### config.mk
export PLATFORM = ihp-sg13g2
export DESIGN_NAME = pipe_hazard_ctrl_flat
export DESIGN_NICKNAME = d
export VERILOG_FILES = /design/src/rtl/pipe_hazard_ctrl_if.sv /design/src/rtl/pipe_hazard_ctrl.sv /design/src/flat_wrapper.sv
export SDC_FILE = /design/constraint.sdc
export NUM_CORES = 1
export LEC_CHECK = 0
export ABC_CLOCK_PERIOD_IN_PS = 850
export BUFFER_PORTS_ARGS = -buffer_cell sg13g2_buf_2
export CORE_AREA = 20 20 83 86
export CTS_BUF_LIST = sg13g2_buf_8
export DETAILED_ROUTE_END_ITERATION = 7
export DIE_AREA = 0 0 103 106
export PLACE_DENSITY_LB_ADDON = 0.15
export SLEW_MARGIN = 40
export SYNTH_ARGS = -nofsm -noshare
export SYNTH_HDL_FRONTEND = slang
export SYNTH_SLANG_ARGS = --single-unit
export TNS_END_PERCENT = 20
### constraint.sdc
create_clock -name clk -period 0.85 [get_ports clk]
set_input_delay 0 -clock clk [delete_from_list [all_inputs] [get_ports clk]]
set_output_delay 0 -clock clk [all_outputs]
set_load 0.05 [all_outputs]
### src/rtl/pipe_hazard_ctrl_if.sv
// Hazard-control bundle between the pipeline datapath and pipe_hazard_ctrl.
// master: the datapath side (drives hazard inputs, consumes enables).
// slave:  the controller side.
interface pipe_hazard_ctrl_if;
  logic [4:0] id_rs;
  logic [4:0] id_rt;
  logic       id_use_rs;
  logic       id_use_rt;
  logic [4:0] exe_rn;
  logic       exe_wreg;
  logic       exe_m2reg;
  logic       mem_m2reg;
  logic       mem_wmem;
  logic       dmem_ready;
  logic       branch_taken;
  logic       wpcir;
  logic       ifid_flush;
  logic       idexe_en;
  logic       idexe_bubble;
  logic       exemem_en;
  logic       memwb_bubble;
  logic       dmem_req;
  logic       busy_wait;
  logic       timeout_err;

  modport master (
    output id_rs, id_rt, id_use_rs, id_use_rt, exe_rn, exe_wreg, exe_m2reg,
           mem_m2reg, mem_wmem, dmem_ready, branch_taken,
    input  wpcir, ifid_flush, idexe_en, idexe_bubble, exemem_en, memwb_bubble,
           dmem_req, busy_wait, timeout_err
  );

  modport slave (
    input  id_rs, id_rt, id_use_rs, id_use_rt, exe_rn, exe_wreg, exe_m2reg,
           mem_m2reg, mem_wmem, dmem_ready, branch_taken,
    output wpcir, ifid_flush, idexe_en, idexe_bubble, exemem_en, memwb_bubble,
           dmem_req, busy_wait, timeout_err
  );
endinterface

### src/rtl/pipe_hazard_ctrl.sv
// Stall/flush sequencer for the 5-stage pipeline: load-use bubbles, taken-branch
// squash and a memory-wait freeze with timeout guard.
// Optional macro HAZARD_PERF_CNT_EN adds stall_cnt/flush_cnt performance counters.
module pipe_hazard_ctrl #(
  parameter int unsigned WAIT_W   = 4,
  parameter int unsigned MAX_WAIT = 15
) (
  input  logic                clk,
  input  logic                clr,
`ifdef HAZARD_PERF_CNT_EN
  output logic [31:0]         stall_cnt,
  output logic [31:0]         flush_cnt,
`endif
  pipe_hazard_ctrl_if.slave   hz
);

  typedef enum logic {StRun = 1'b0, StWait = 1'b1} state_e;

  localparam logic [WAIT_W-1:0] MaxWaitC = WAIT_W'(MAX_WAIT);
  localparam logic [WAIT_W-1:0] OneC     = WAIT_W'(1);

  state_e            state_q, state_d;
  logic [WAIT_W-1:0] wait_cnt_q, wait_cnt_d;
  logic              timeout_err_q, timeout_err_d;

  logic macc;
  logic at_max;
  logic memstall;
  logic rs_hit;
  logic rt_hit;
  logic lduse;

  logic wpcir;
  logic ifid_flush;
  logic idexe_en;
  logic idexe_bubble;
  logic exemem_en;
  logic memwb_bubble;
  logic dmem_req;

  assign macc     = hz.mem_m2reg | hz.mem_wmem;
  // On the last allowed wait cycle the access is abandoned, so no stall.
  assign at_max   = (state_q == StWait) && (wait_cnt_q == MaxWaitC);
  assign memstall = macc & ~hz.dmem_ready & ~at_max;

  assign rs_hit = hz.id_use_rs && (hz.id_rs == hz.exe_rn);
  assign rt_hit = hz.id_use_rt && (hz.id_rt == hz.exe_rn);
  assign lduse  = hz.exe_wreg && hz.exe_m2reg && (hz.exe_rn != 5'd0) && (rs_hit || rt_hit);

  // State register with synchronous clear.
  always_ff @(posedge clk) begin
    if (clr) begin
      state_q       <= StRun;
      wait_cnt_q    <= '0;
      timeout_err_q <= 1'b0;
    end else begin
      state_q       <= state_d;
      wait_cnt_q    <= wait_cnt_d;
      timeout_err_q <= timeout_err_d;
    end
  end

  // Next-state logic for the memory-wait FSM and the timeout flag.
  always_comb begin
    state_d       = state_q;
    wait_cnt_d    = wait_cnt_q;
    timeout_err_d = timeout_err_q;
    unique case (state_q)
      StRun: begin
        if (macc && !hz.dmem_ready) begin
          state_d    = StWait;
          wait_cnt_d = OneC;
        end
      end
      StWait: begin
        // A dropped request is illegal but handled quietly.
        if (hz.dmem_ready || !macc) begin
          state_d    = StRun;
          wait_cnt_d = '0;
        end else if (at_max) begin
          state_d       = StRun;
          wait_cnt_d    = '0;
          timeout_err_d = 1'b1;
        end else begin
          wait_cnt_d = wait_cnt_q + OneC;
        end
      end
      default: begin
        state_d    = StRun;
        wait_cnt_d = '0;
      end
    endcase
  end

  // Pipeline enables: memstall beats load-use beats branch squash.
  always_comb begin
    wpcir        = 1'b1;
    ifid_flush   = 1'b0;
    idexe_en     = 1'b1;
    idexe_bubble = 1'b0;
    exemem_en    = 1'b1;
    memwb_bubble = 1'b0;
    dmem_req     = 1'b0;
    if (!clr) begin
      dmem_req = macc;
      if (memstall) begin
        wpcir        = 1'b0;
        idexe_en     = 1'b0;
        exemem_en    = 1'b0;
        memwb_bubble = 1'b1;
      end else if (lduse) begin
        // Branch is held in ID and re-resolves once the bubble is in.
        wpcir        = 1'b0;
        idexe_bubble = 1'b1;
      end else if (hz.branch_taken) begin
        ifid_flush = 1'b1;
      end
    end
  end

  assign hz.wpcir        = wpcir;
  assign hz.ifid_flush   = ifid_flush;
  assign hz.idexe_en     = idexe_en;
  assign hz.idexe_bubble = idexe_bubble;
  assign hz.exemem_en    = exemem_en;
  assign hz.memwb_bubble = memwb_bubble;
  assign hz.dmem_req     = dmem_req;
  assign hz.busy_wait    = (state_q == StWait);
  assign hz.timeout_err  = timeout_err_q;

`ifdef HAZARD_PERF_CNT_EN
  logic [31:0] stall_cnt_q;
  logic [31:0] flush_cnt_q;

  // Free-running wrap-around counters of stall and flush cycles.
  always_ff @(posedge clk) begin
    if (clr) begin
      stall_cnt_q <= '0;
      flush_cnt_q <= '0;
    end else begin
      if (!wpcir) stall_cnt_q <= stall_cnt_q + 32'd1;
      if (ifid_flush) flush_cnt_q <= flush_cnt_q + 32'd1;
    end
  end

  assign stall_cnt = stall_cnt_q;
  assign flush_cnt = flush_cnt_q;
`endif

endmodule

### src/flat_wrapper.sv
// flat-port wrapper written by rule: the top's interface ports become plain ports
module pipe_hazard_ctrl_flat 
#(
  parameter int unsigned WAIT_W   = 4,
  parameter int unsigned MAX_WAIT = 15
)
  (clk, clr, hz_id_rs, hz_id_rt, hz_id_use_rs, hz_id_use_rt, hz_exe_rn, hz_exe_wreg, hz_exe_m2reg, hz_mem_m2reg, hz_mem_wmem, hz_dmem_ready, hz_branch_taken, hz_wpcir, hz_ifid_flush, hz_idexe_en, hz_idexe_bubble, hz_exemem_en, hz_memwb_bubble, hz_dmem_req, hz_busy_wait, hz_timeout_err);
  pipe_hazard_ctrl_if hz_i ();
  input  logic clk;
  input  logic clr;
  input wire logic [$bits(hz_i.id_rs)-1:0] hz_id_rs;
  input wire logic [$bits(hz_i.id_rt)-1:0] hz_id_rt;
  input wire logic [$bits(hz_i.id_use_rs)-1:0] hz_id_use_rs;
  input wire logic [$bits(hz_i.id_use_rt)-1:0] hz_id_use_rt;
  input wire logic [$bits(hz_i.exe_rn)-1:0] hz_exe_rn;
  input wire logic [$bits(hz_i.exe_wreg)-1:0] hz_exe_wreg;
  input wire logic [$bits(hz_i.exe_m2reg)-1:0] hz_exe_m2reg;
  input wire logic [$bits(hz_i.mem_m2reg)-1:0] hz_mem_m2reg;
  input wire logic [$bits(hz_i.mem_wmem)-1:0] hz_mem_wmem;
  input wire logic [$bits(hz_i.dmem_ready)-1:0] hz_dmem_ready;
  input wire logic [$bits(hz_i.branch_taken)-1:0] hz_branch_taken;
  output wire logic [$bits(hz_i.wpcir)-1:0] hz_wpcir;
  output wire logic [$bits(hz_i.ifid_flush)-1:0] hz_ifid_flush;
  output wire logic [$bits(hz_i.idexe_en)-1:0] hz_idexe_en;
  output wire logic [$bits(hz_i.idexe_bubble)-1:0] hz_idexe_bubble;
  output wire logic [$bits(hz_i.exemem_en)-1:0] hz_exemem_en;
  output wire logic [$bits(hz_i.memwb_bubble)-1:0] hz_memwb_bubble;
  output wire logic [$bits(hz_i.dmem_req)-1:0] hz_dmem_req;
  output wire logic [$bits(hz_i.busy_wait)-1:0] hz_busy_wait;
  output wire logic [$bits(hz_i.timeout_err)-1:0] hz_timeout_err;
  assign hz_i.id_rs = hz_id_rs;
  assign hz_i.id_rt = hz_id_rt;
  assign hz_i.id_use_rs = hz_id_use_rs;
  assign hz_i.id_use_rt = hz_id_use_rt;
  assign hz_i.exe_rn = hz_exe_rn;
  assign hz_i.exe_wreg = hz_exe_wreg;
  assign hz_i.exe_m2reg = hz_exe_m2reg;
  assign hz_i.mem_m2reg = hz_mem_m2reg;
  assign hz_i.mem_wmem = hz_mem_wmem;
  assign hz_i.dmem_ready = hz_dmem_ready;
  assign hz_i.branch_taken = hz_branch_taken;
  assign hz_wpcir = hz_i.wpcir;
  assign hz_ifid_flush = hz_i.ifid_flush;
  assign hz_idexe_en = hz_i.idexe_en;
  assign hz_idexe_bubble = hz_i.idexe_bubble;
  assign hz_exemem_en = hz_i.exemem_en;
  assign hz_memwb_bubble = hz_i.memwb_bubble;
  assign hz_dmem_req = hz_i.dmem_req;
  assign hz_busy_wait = hz_i.busy_wait;
  assign hz_timeout_err = hz_i.timeout_err;
  pipe_hazard_ctrl #(.WAIT_W(WAIT_W), .MAX_WAIT(MAX_WAIT)) u_core (.clk(clk), .clr(clr), .hz(hz_i));
endmodule
==> reports/results.tsv, run 1 <==
metric	value	unit
required	0.85	ns
syn_avg_cell_area	13.9	sq um
ys_seq_area_frac	0.330	
failed_checks	setup timing	
period_share	1.07	
min_path_cells	2	
die_width	103	um
reg2regPathDepth	6	
finalPower	0.938	mW
yosysUniqueCellTypes	22	
outcome	finished, violations left	
worstSetupEndpointType	output port	
dp_hpwl	2.24	mm
crit_chain	nand4_1 > o21ai_1 > buf_2 > buf_1 > a21o_1 > buf_8	
drive_gt1_frac	0.425	
routed_wl	2.61	mm
grt_pass1_wl	3.95	mm
hp-start	clr	
htreeDepth	1	
dieArea	10900	sq um
cp-start-kind	flop	
power_density	618	nW/um^2
p_leak	148	nW
coreArea	3770	sq um
dpl_cell_area	1330	sq um
crit_type	reg2out	
synth.area.top_cells	dfrbpq_1, xor2_1, nor2_1, a21oi_1, nor3_1	
synth_cells	64	
yosys_warnings	1	
drc_errors	0	
cts_root_buf	buf_8	
r2r-end	u_core.hz.busy_wait	
setup_viol	6	
clkLatencyLatePin	0.12	ns
crit-reg2reg-launch	u_core.wait_cnt_q[2]	
fin_area	1520	sq um
diodes	0	
maxSlewViolCount	0	
register_area	299	sq um
fin_worst_skew	0.00228	ns
rows	16	
clk_path_buf_depth	2	
io_pins	34	
drv_fanout	0	
synthFlopType	dfrbpq_1	
portBuffers	33	
irDropWorstVdd	5.22	mV
ant_nets	0	
vias	567	
rsz0062_at_grt	true	
avgViaCountPerCell	4.73	
final-hold-violation-count	0	
synth_top_area_cell	dfrbpq_1	
maxCapViolCount	0	
grt_max_degree	8	
crit_fanout	4	
cts_tree	done	
fmax	1090	MHz
yosysMostFrequentCell	nor2_1	
dr.pass1.iters	4	
cp_slowest_cell	dfrbpq_1	
grt_pass1_vias	611	
hold_class	in2reg	
synth_area	891	sq um
drtIter0Drc	33	
grt-ovfl-total	0	
ys_ff_latch	6	
worstPathArrival	0.91	ns
taps	0	
numCtsBuffers	3	
yosys-top-cells-count	nor2_1, xor2_1, dfrbpq_1	
reg2reg_slack	0.04	ns
numClockSinks	6	
clk_pin_slew_worst_paths	0.02	ns
die_y	106	um
syn_to_final_growth	70.5	%
initial_utilization	0.236	
grt_use_total	0.0354	
layout.nets	146	
multiInputGateArea	572	sq um
synth_top_cell_area_share	0.330	
relSlewSlack	0.947	
worstMarginPinSlew	0.134	ns
hold_end	u_core.wait_cnt_q[0]	
antenna_found_initial	0	
fill_cells	256	
place.gp.congestion	0.534	
slowest_delay	0.18	ns
wl_per_cell	21.7	um
fin_crit	0.913	ns
worst_slack	-0.0634	ns
flip-flops by register name, indices dropped and copies added, names as in the netlist:
name,cells
u_core.hz.timeout_err,1
u_core.hz.busy_wait,1
u_core.wait_cnt_q,4
worst max-delay path, delay by kind of cell (launching register included):
kind	cells	cell delay, ns
buffers and inverters	3	0.27
DFF	1	0.18
AOI/OAI and AO/OA	2	0.22
and+or+nand+nor	1	0.12
metrics by stage:
| step | worst slack [ns] | utilization | cells | hold WS, ns | TNS (ns) |
|---|---|---|---|---|---|
| 6_report | -0.0634 | 0.402 | 120 | 0.0544 | -0.252 |
| 5_1_grt | -0.125 | 0.402 | 120 | 0.0717 | -0.689 |
| 4_1_cts | -0.0971 | 0.397 | 119 | 0.0551 | -0.491 |
| 3_5_place_dp | -0.0257 | 0.352 | 113 | 0.182 | -0.0445 |
| 3_3_place_gp | -0.0413 | 0.352 | 113 | 0.177 | -0.0791 |
| 2_1_floorplan | -0.0600 | - | 69 | 0.126 | -0.0867 |
cell type report:
cell class,instances,area share
multi-input combinational,51,0.376
timing repair buffer,49,0.329
clock buffer,3,0.0466
inverter,4,0.0191
tie,6,0.0287
clock inverter,1,0.00358
sequential,6,0.197
metal layers:
layer / up-vias / share of wire / track usage / routed length [um]
Metal1: 331 / - / - / -
Metal4: 0 / 0.033 / 0 / 85
Metal2: 228 / 0.62 / 0.101 / 1610
Metal5: - / 0 / 0 / 0
Metal3: 8 / 0.35 / 0.0490 / 907
timing repair:
action | in CTS | in global routing
setup buffers | 2 | 1
gates resized for setup | 11 | 3
hold buffers | 0 | 0
setup endpoints to repair | 6 | 9
pin swaps | 4 | 5
power breakdown:
part / internal (mW) / switching, mW
Combinational: 0.0917 / 0.0985
Clock: 0.262 / 0.0897
Sequential: 0.393 / 0.00315
cells by family (layout without fill, tap and decap cells):
kind of cell	after synthesis	in the layout	synth area share
AO/OA/AOI/OAI	11	11	0.120
XOR/XNOR	10	10	0.163
buffers and inverters	6	57	0.0407
flip-flops	6	6	0.330
other	1	6	0.00815
AND/OR/NAND/NOR	30	30	0.338
how the worst max path moves through the flow:
| stage | from | endpoint | slack, ns | cells past startpoint |
|---|---|---|---|---|
| floorplan | u_core.hz.busy_wait | hz_idexe_en | -0.06 | 5 |
| global placement | hz_exe_rn[2] | hz_wpcir | -0.04 | 8 |
| detailed placement | u_core.wait_cnt_q[3] | hz_ifid_flush | -0.03 | 4 |
| CTS | u_core.wait_cnt_q[1] | hz_wpcir | -0.1 | 5 |
| global route | u_core.wait_cnt_q[2] | hz_wpcir | -0.13 | 6 |
| finish | u_core.wait_cnt_q[2] | hz_wpcir | -0.06 | 6 |
placed cells by master (no fill, tap or decap):
master	netlist	final
a21o_1	2	2
nor4_2	2	2
inv_1	4	3
nand2b_1	2	2
buf_8	0	8
buf_1	2	13
nand3b_1	1	1
buf_4	0	1
or4_1	1	1
and2_1	1	1
nor4_1	1	1
nand3_1	4	4
nor3_1	5	3
a21oi_1	5	5
dfrbpq_1	6	3
xor2_1	8	8
buf_2	0	30
inv_2	0	1
and4_2	1	1
tiehi	1	6
inv_4	0	1
xnor2_1	2	2
nor2_2	1	2
nor3_2	0	2
o21ai_1	4	4
dfrbpq_2	0	3
nand4_1	1	1
nor2_1	9	8
nand2_1	1	1
(Power assumes the default switching activity.)
==> run 2: changes to the inputs <==
--- a/config.mk
+++ b/config.mk
@@ -7,6 +7,8 @@
 export LEC_CHECK = 0
 export ABC_CLOCK_PERIOD_IN_PS = 850
 export BUFFER_PORTS_ARGS = -buffer_cell sg13g2_buf_2
+export CELL_PAD_IN_SITES_DETAIL_PLACEMENT = 1
+export CELL_PAD_IN_SITES_GLOBAL_PLACEMENT = 1
 export CORE_AREA = 20 20 83 86
 export CTS_BUF_LIST = sg13g2_buf_8
 export DETAILED_ROUTE_END_ITERATION = 7
==> run 2 against run 1 <==
  * The flow still finishes with violations (setup timing)
  * Flip-flop and latch count unchanged
  * Routed wire length up 4.3%
  * Sequential share of layout area increased by 0.26 points
  * Combinational power barely moved
  * Critical path depth unchanged
  * First-iteration DRC count is 30% lower
  * Clock power is 1% lower
  * Register-to-register slack is essentially flat
  * Critical path type unchanged
  * Largest cell class unchanged
  * Largest power group unchanged
==> reports/results.tsv, run 2 (synthesized netlist as in run 1, its figures left out) <==
metric	value	unit
hold_class	in2reg	
layout.nets	142	
cts.hold.buffers_added	0	
htreeDepth	1	
coreArea	3770	sq um
outcome	finished, violations left	
antenna_found_initial	0	
grt-ovfl-total	0	
dieArea	10900	sq um
fin_util	0.397	
cts_tree	done	
grt_use_total	0.0376	
final_cell_mix	buf_2, buf_1, xor2_1, buf_8, nor2_1	
relSlewSlack	0.943	
final_common_cell	buf_2	
fmax	1090	MHz
min_path_cells	2	
rows	16	
required	0.85	ns
worstPathArrival	0.92	ns
drtIter0Drc	23	
wl_metal3	1.17	mm
grt_max_degree	8	
pwr-share-seq	0.425	
grt_pass1_vias	632	
placed_cells	111	
maxCapViolCount	0	
regMostFlops	u_core.wait_cnt_q	
taps	0	
swShare	0.202	
reg2reg_slack	0.04	ns
ant_nets	0	
grt_pass1_wl	4.28	mm
crit-reg2reg-launch	u_core.wait_cnt_q[0]	
syn_to_final_growth	68.2	%
period_share	1.08	
wl_per_cell	23.4	um
initial_utilization	0.236	
vias	557	
clk_path_buf_depth	2	
intPower	0.745	mW
finalNonFillerCells	116	
hp-start	clr	
worstSetupEndpointType	output port	
reg2regPathDepth	5	
crit_fanout	4	
dr.pass1.iters	3	
irDropWorstVdd	4.27	mV
wl_metal2	1.55	mm
routed_wl	2.72	mm
p_switching	0.188	mW
drc_errors	0	
worstMarginPinSlew	0.143	ns
power_density	623	nW/um^2
fin_worst_skew	0.000455	ns
numCtsBuffers	3	
dp_hpwl	2.38	mm
die_width	103	um
rsz0062_at_grt	true	
setup_viol	6	
largest_reg_flops	4	
numClockSinks	6	
clkLatencyLatePin	0.12	ns
portBuffers	33	
worst_slack	-0.0679	ns
cts_root_buf	buf_8	
diodes	0	
p_comb_frac	0.202	
crit_type	reg2out	
p_leak	139	nW
cp-start-kind	flop	
maxSlewViolCount	0	
io_pins	34	
clk_pin_slew_worst_paths	0.02	ns
fill_cells	296	
r2r-end	u_core.wait_cnt_q[3]	
fin_crit	0.918	ns
hold_end	u_core.hz.timeout_err	
failed_checks	setup timing	
die_y	106	um
drv_fanout	0	
avgViaCountPerCell	4.80	
critPathLaunch	u_core.wait_cnt_q[2]	
clkPwrFrac	0.373	
place.gp.congestion	0.554	
final-hold-violation-count	0	
drive_gt1_frac	0.457	
metal4WireLength	0	um
[run 2: cell types whose count changed in the layout (fill, tap and decap cells not counted)]
cell      before  now
buf_1         13    9
nand2b_1       2    1
nand2b_2       0    1
nor2_1         8    7
nor2_2         2    3
[run 2: layout make-up]
cell class,instances,area [sq um],share of cell area
sequential,6,299,0.200
inverter,4,29.0,0.0194
tie,6,43.5,0.0291
clock buffer,3,70.8,0.0472
multi-input combinational,51,581,0.387
timing repair buffer,45,470,0.314
clock inverter,1,5.44,0.00363
[run 2: stage by stage]
step | TNS [ns] | hold slack [ns] | setup slack (ns) | total power, mW | instance area (sq um)
final | -0.294 | 0.0688 | -0.0679 | 0.934 | 1500
after global routing | -0.772 | 0.0823 | -0.150 | 0.974 | 1500
after CTS | -0.265 | 0.0721 | -0.0618 | 0.941 | 1490
after detailed placement | -0.103 | 0.199 | -0.0350 | 0.567 | 1320
after global placement | -0.0892 | 0.194 | -0.0344 | 0.566 | 1320
after floorplan | -0.0867 | 0.126 | -0.0600 | 0.499 | 987
[run 2: how the worst max path moves through the flow]
stage | endpoint | slack [ns]
4_1_cts | hz_ifid_flush | -0.06
3_3_place_gp | u_core.wait_cnt_q[3] | -0.03
5_1_grt | hz_wpcir | -0.15
2_1_floorplan | hz_idexe_en | -0.06
3_5_place_dp | hz_wpcir | -0.03
6_report | hz_wpcir | -0.07
[run 2: metal layers]
layer,GRT usage,share of wire
Metal2,0.0984,0.57
Metal3,0.0579,0.43
Metal4,0,0
Metal5,0,0
[run 2: power by group through the flow]
stage / clock (mW) / sequential, mW / combinational [mW]
floorplan: 0 / 0.404 / 0.0950
global placement: 0 / 0.399 / 0.167
detailed placement: 0 / 0.399 / 0.168
CTS: 0.356 / 0.396 / 0.188
global route: 0.371 / 0.398 / 0.205
finish: 0.348 / 0.397 / 0.189
[run 2: worst max-delay path, cell delays in order (launching register included)]
cell and delay, ns:
dfrbpq_1 0.18, nand4_1 0.11, o21ai_1 0.11, buf_2 0.11, buf_1 0.07, a21o_1 0.12
buf_8 0.10
[run 2: repair_timing]
item                                    in CTS  in global routing
setup buffers                                1                  0
gates resized for setup                     14                  2
endpoints found under the setup margin       9                 10
pin swaps                                    4                  3
==> run 3: changes to the inputs <==
--- a/config.mk
+++ b/config.mk
@@ -10,7 +10,7 @@
 export CELL_PAD_IN_SITES_DETAIL_PLACEMENT = 1
 export CELL_PAD_IN_SITES_GLOBAL_PLACEMENT = 1
 export CORE_AREA = 20 20 83 86
-export CTS_BUF_LIST = sg13g2_buf_8
+export CTS_BUF_LIST = sg13g2_buf_16
 export DETAILED_ROUTE_END_ITERATION = 7
 export DIE_AREA = 0 0 103 106
 export PLACE_DENSITY_LB_ADDON = 0.15
==> run 3 against run 2 <==
  * The flow still finishes with violations (setup timing)
  * Utilization grew 1.7 points
  * Largest power group is now clock
  * Count of clock-buffer cells in the layout is the same
  * Critical path depth is the same
  * Cell area grew 4.4%
  * Non-clock buffer count is the same
  * Sequential power is essentially flat
==> reports/results.tsv, run 3 (synthesized netlist as in run 1, its figures left out) <==
metric	value	unit
outcome	finished, violations left	
failed_checks	setup timing	
min_path_cells	2	
final_common_cell	buf_2	
die_y	106	um
finalNonFillerCells	116	
drc_errors	0	
routed_wl	2.77	mm
register_area	299	sq um
syn_to_final_growth	75.6	%
drtIter0Drc	24	
grt_pass1_wl	4.28	mm
fin_crit	0.918	ns
grt_use_total	0.0380	
multiInputGateArea	581	sq um
worstMarginPinSlew	0.143	ns
cts.hold.buffers_added	0	
reg2regPathDepth	5	
htreeDepth	1	
cts_tree	done	
regMostFlops	u_core.wait_cnt_q	
diodes	0	
rsz0062_at_grt	true	
setup_viol	6	
period_share	1.08	
grt-ovfl-total	0	
die_width	103	um
final_cell_mix	buf_2, buf_1, xor2_1, nor2_1, tiehi	
relSlewSlack	0.943	
finalPower	1.23	mW
crit_type	reg2out	
clk_pin_slew_worst_paths	0.02	ns
initial_utilization	0.236	
clkLatencyLatePin	0.12	ns
crit_fanout	4	
rows	16	
vias	556	
hold_end	u_core.hz.timeout_err	
grt_max_degree	8	
dr.pass1.iters	2	
numClockSinks	6	
coreArea	3770	sq um
r2r-end	u_core.wait_cnt_q[3]	
clk_path_buf_depth	2	
avgViaCountPerCell	4.79	
reg2reg_slack	0.05	ns
dp_hpwl	2.38	mm
maxCapViolCount	0	
maxSlewViolCount	0	
irDropWorstVdd	8.00	mV
fmax	1090	MHz
placed_cells	111	
numCtsBuffers	3	
drive_gt1_frac	0.457	
p_leak	137	nW
taps	0	
power_density	785	nW/um^2
cp-start-kind	flop	
place.gp.congestion	0.554	
hold_class	in2reg	
portBuffers	33	
tns	-0.293	ns
io_pins	34	
ant_nets	0	
dieArea	10900	sq um
cts_root_buf	buf_16	
hp-start	clr	
final-hold-violation-count	0	
antenna_found_initial	0	
fill_cells	291	
worstPathArrival	0.92	ns
required	0.85	ns
drv_fanout	0	
fin_worst_skew	0.000689	ns
layout.nets	142	
largest_reg_flops	4	
worstSetupEndpointType	output port	
crit-reg2reg-launch	u_core.wait_cnt_q[0]	
worst_slack	-0.0676	ns
wl_per_cell	23.9	um
grt_pass1_vias	640	
[run 3: cell type report]
type,count,area share
repair buffers,45,0.300
tie cells,6,0.0278
flip-flops and latches,6,0.191
clock buffers,3,0.0870
inverters,4,0.0186
clock inverters,1,0.00348
multi-input cells,51,0.371
[run 3: metrics by stage]
step           setup slack, ns  utilization  cell area (sq um)  hold slack, ns
6_report               -0.0676        0.414               1560          0.0714
5_1_grt                 -0.148        0.414               1560          0.0830
4_1_cts                -0.0625        0.413               1560          0.0705
3_5_place_dp           -0.0350        0.349               1320           0.199
3_3_place_gp           -0.0344        0.349               1320           0.194
2_1_floorplan          -0.0600            -                987           0.126
[run 3: what timing repair did]
item / in CTS / in global routing
gates resized for setup: 14 / 2
setup buffers: 1 / 0
pin swaps: 3 / 4
setup endpoints to repair: 9 / 9
[run 3: worst max path at each step]
stage,from,endpoint,slack (ns),depth (start not counted)
floorplan,u_core.hz.busy_wait,hz_idexe_en,-0.06,5
global placement,u_core.wait_cnt_q[0],u_core.wait_cnt_q[3],-0.03,5
detailed placement,hz_exe_rn[2],hz_wpcir,-0.03,7
CTS,u_core.wait_cnt_q[2],hz_ifid_flush,-0.06,5
global route,u_core.wait_cnt_q[2],hz_wpcir,-0.15,6
finish,u_core.wait_cnt_q[2],hz_wpcir,-0.07,6
[run 3: critical path, cell delays in order, from the launching register on]
cell      delay, ns
dfrbpq_1       0.17
nand4_1        0.11
o21ai_1        0.11
buf_2          0.11
buf_1          0.07
a21o_1         0.12
buf_8          0.10
[run 3: power breakdown]
part / internal, mW / total (mW) / switching (mW)
clock: 0.516 / 0.642 / 0.126
sequential: 0.393 / 0.397 / 0.00368
combinational: 0.0900 / 0.188 / 0.0984
[run 3: layer usage]
metal   vias to the layer above  track usage  routed length, um
Metal5                        -            0                  0
Metal4                        0            0                  3
Metal3                        2       0.0563               1170
Metal2                      232        0.103               1600
Metal1                      322            -                  -
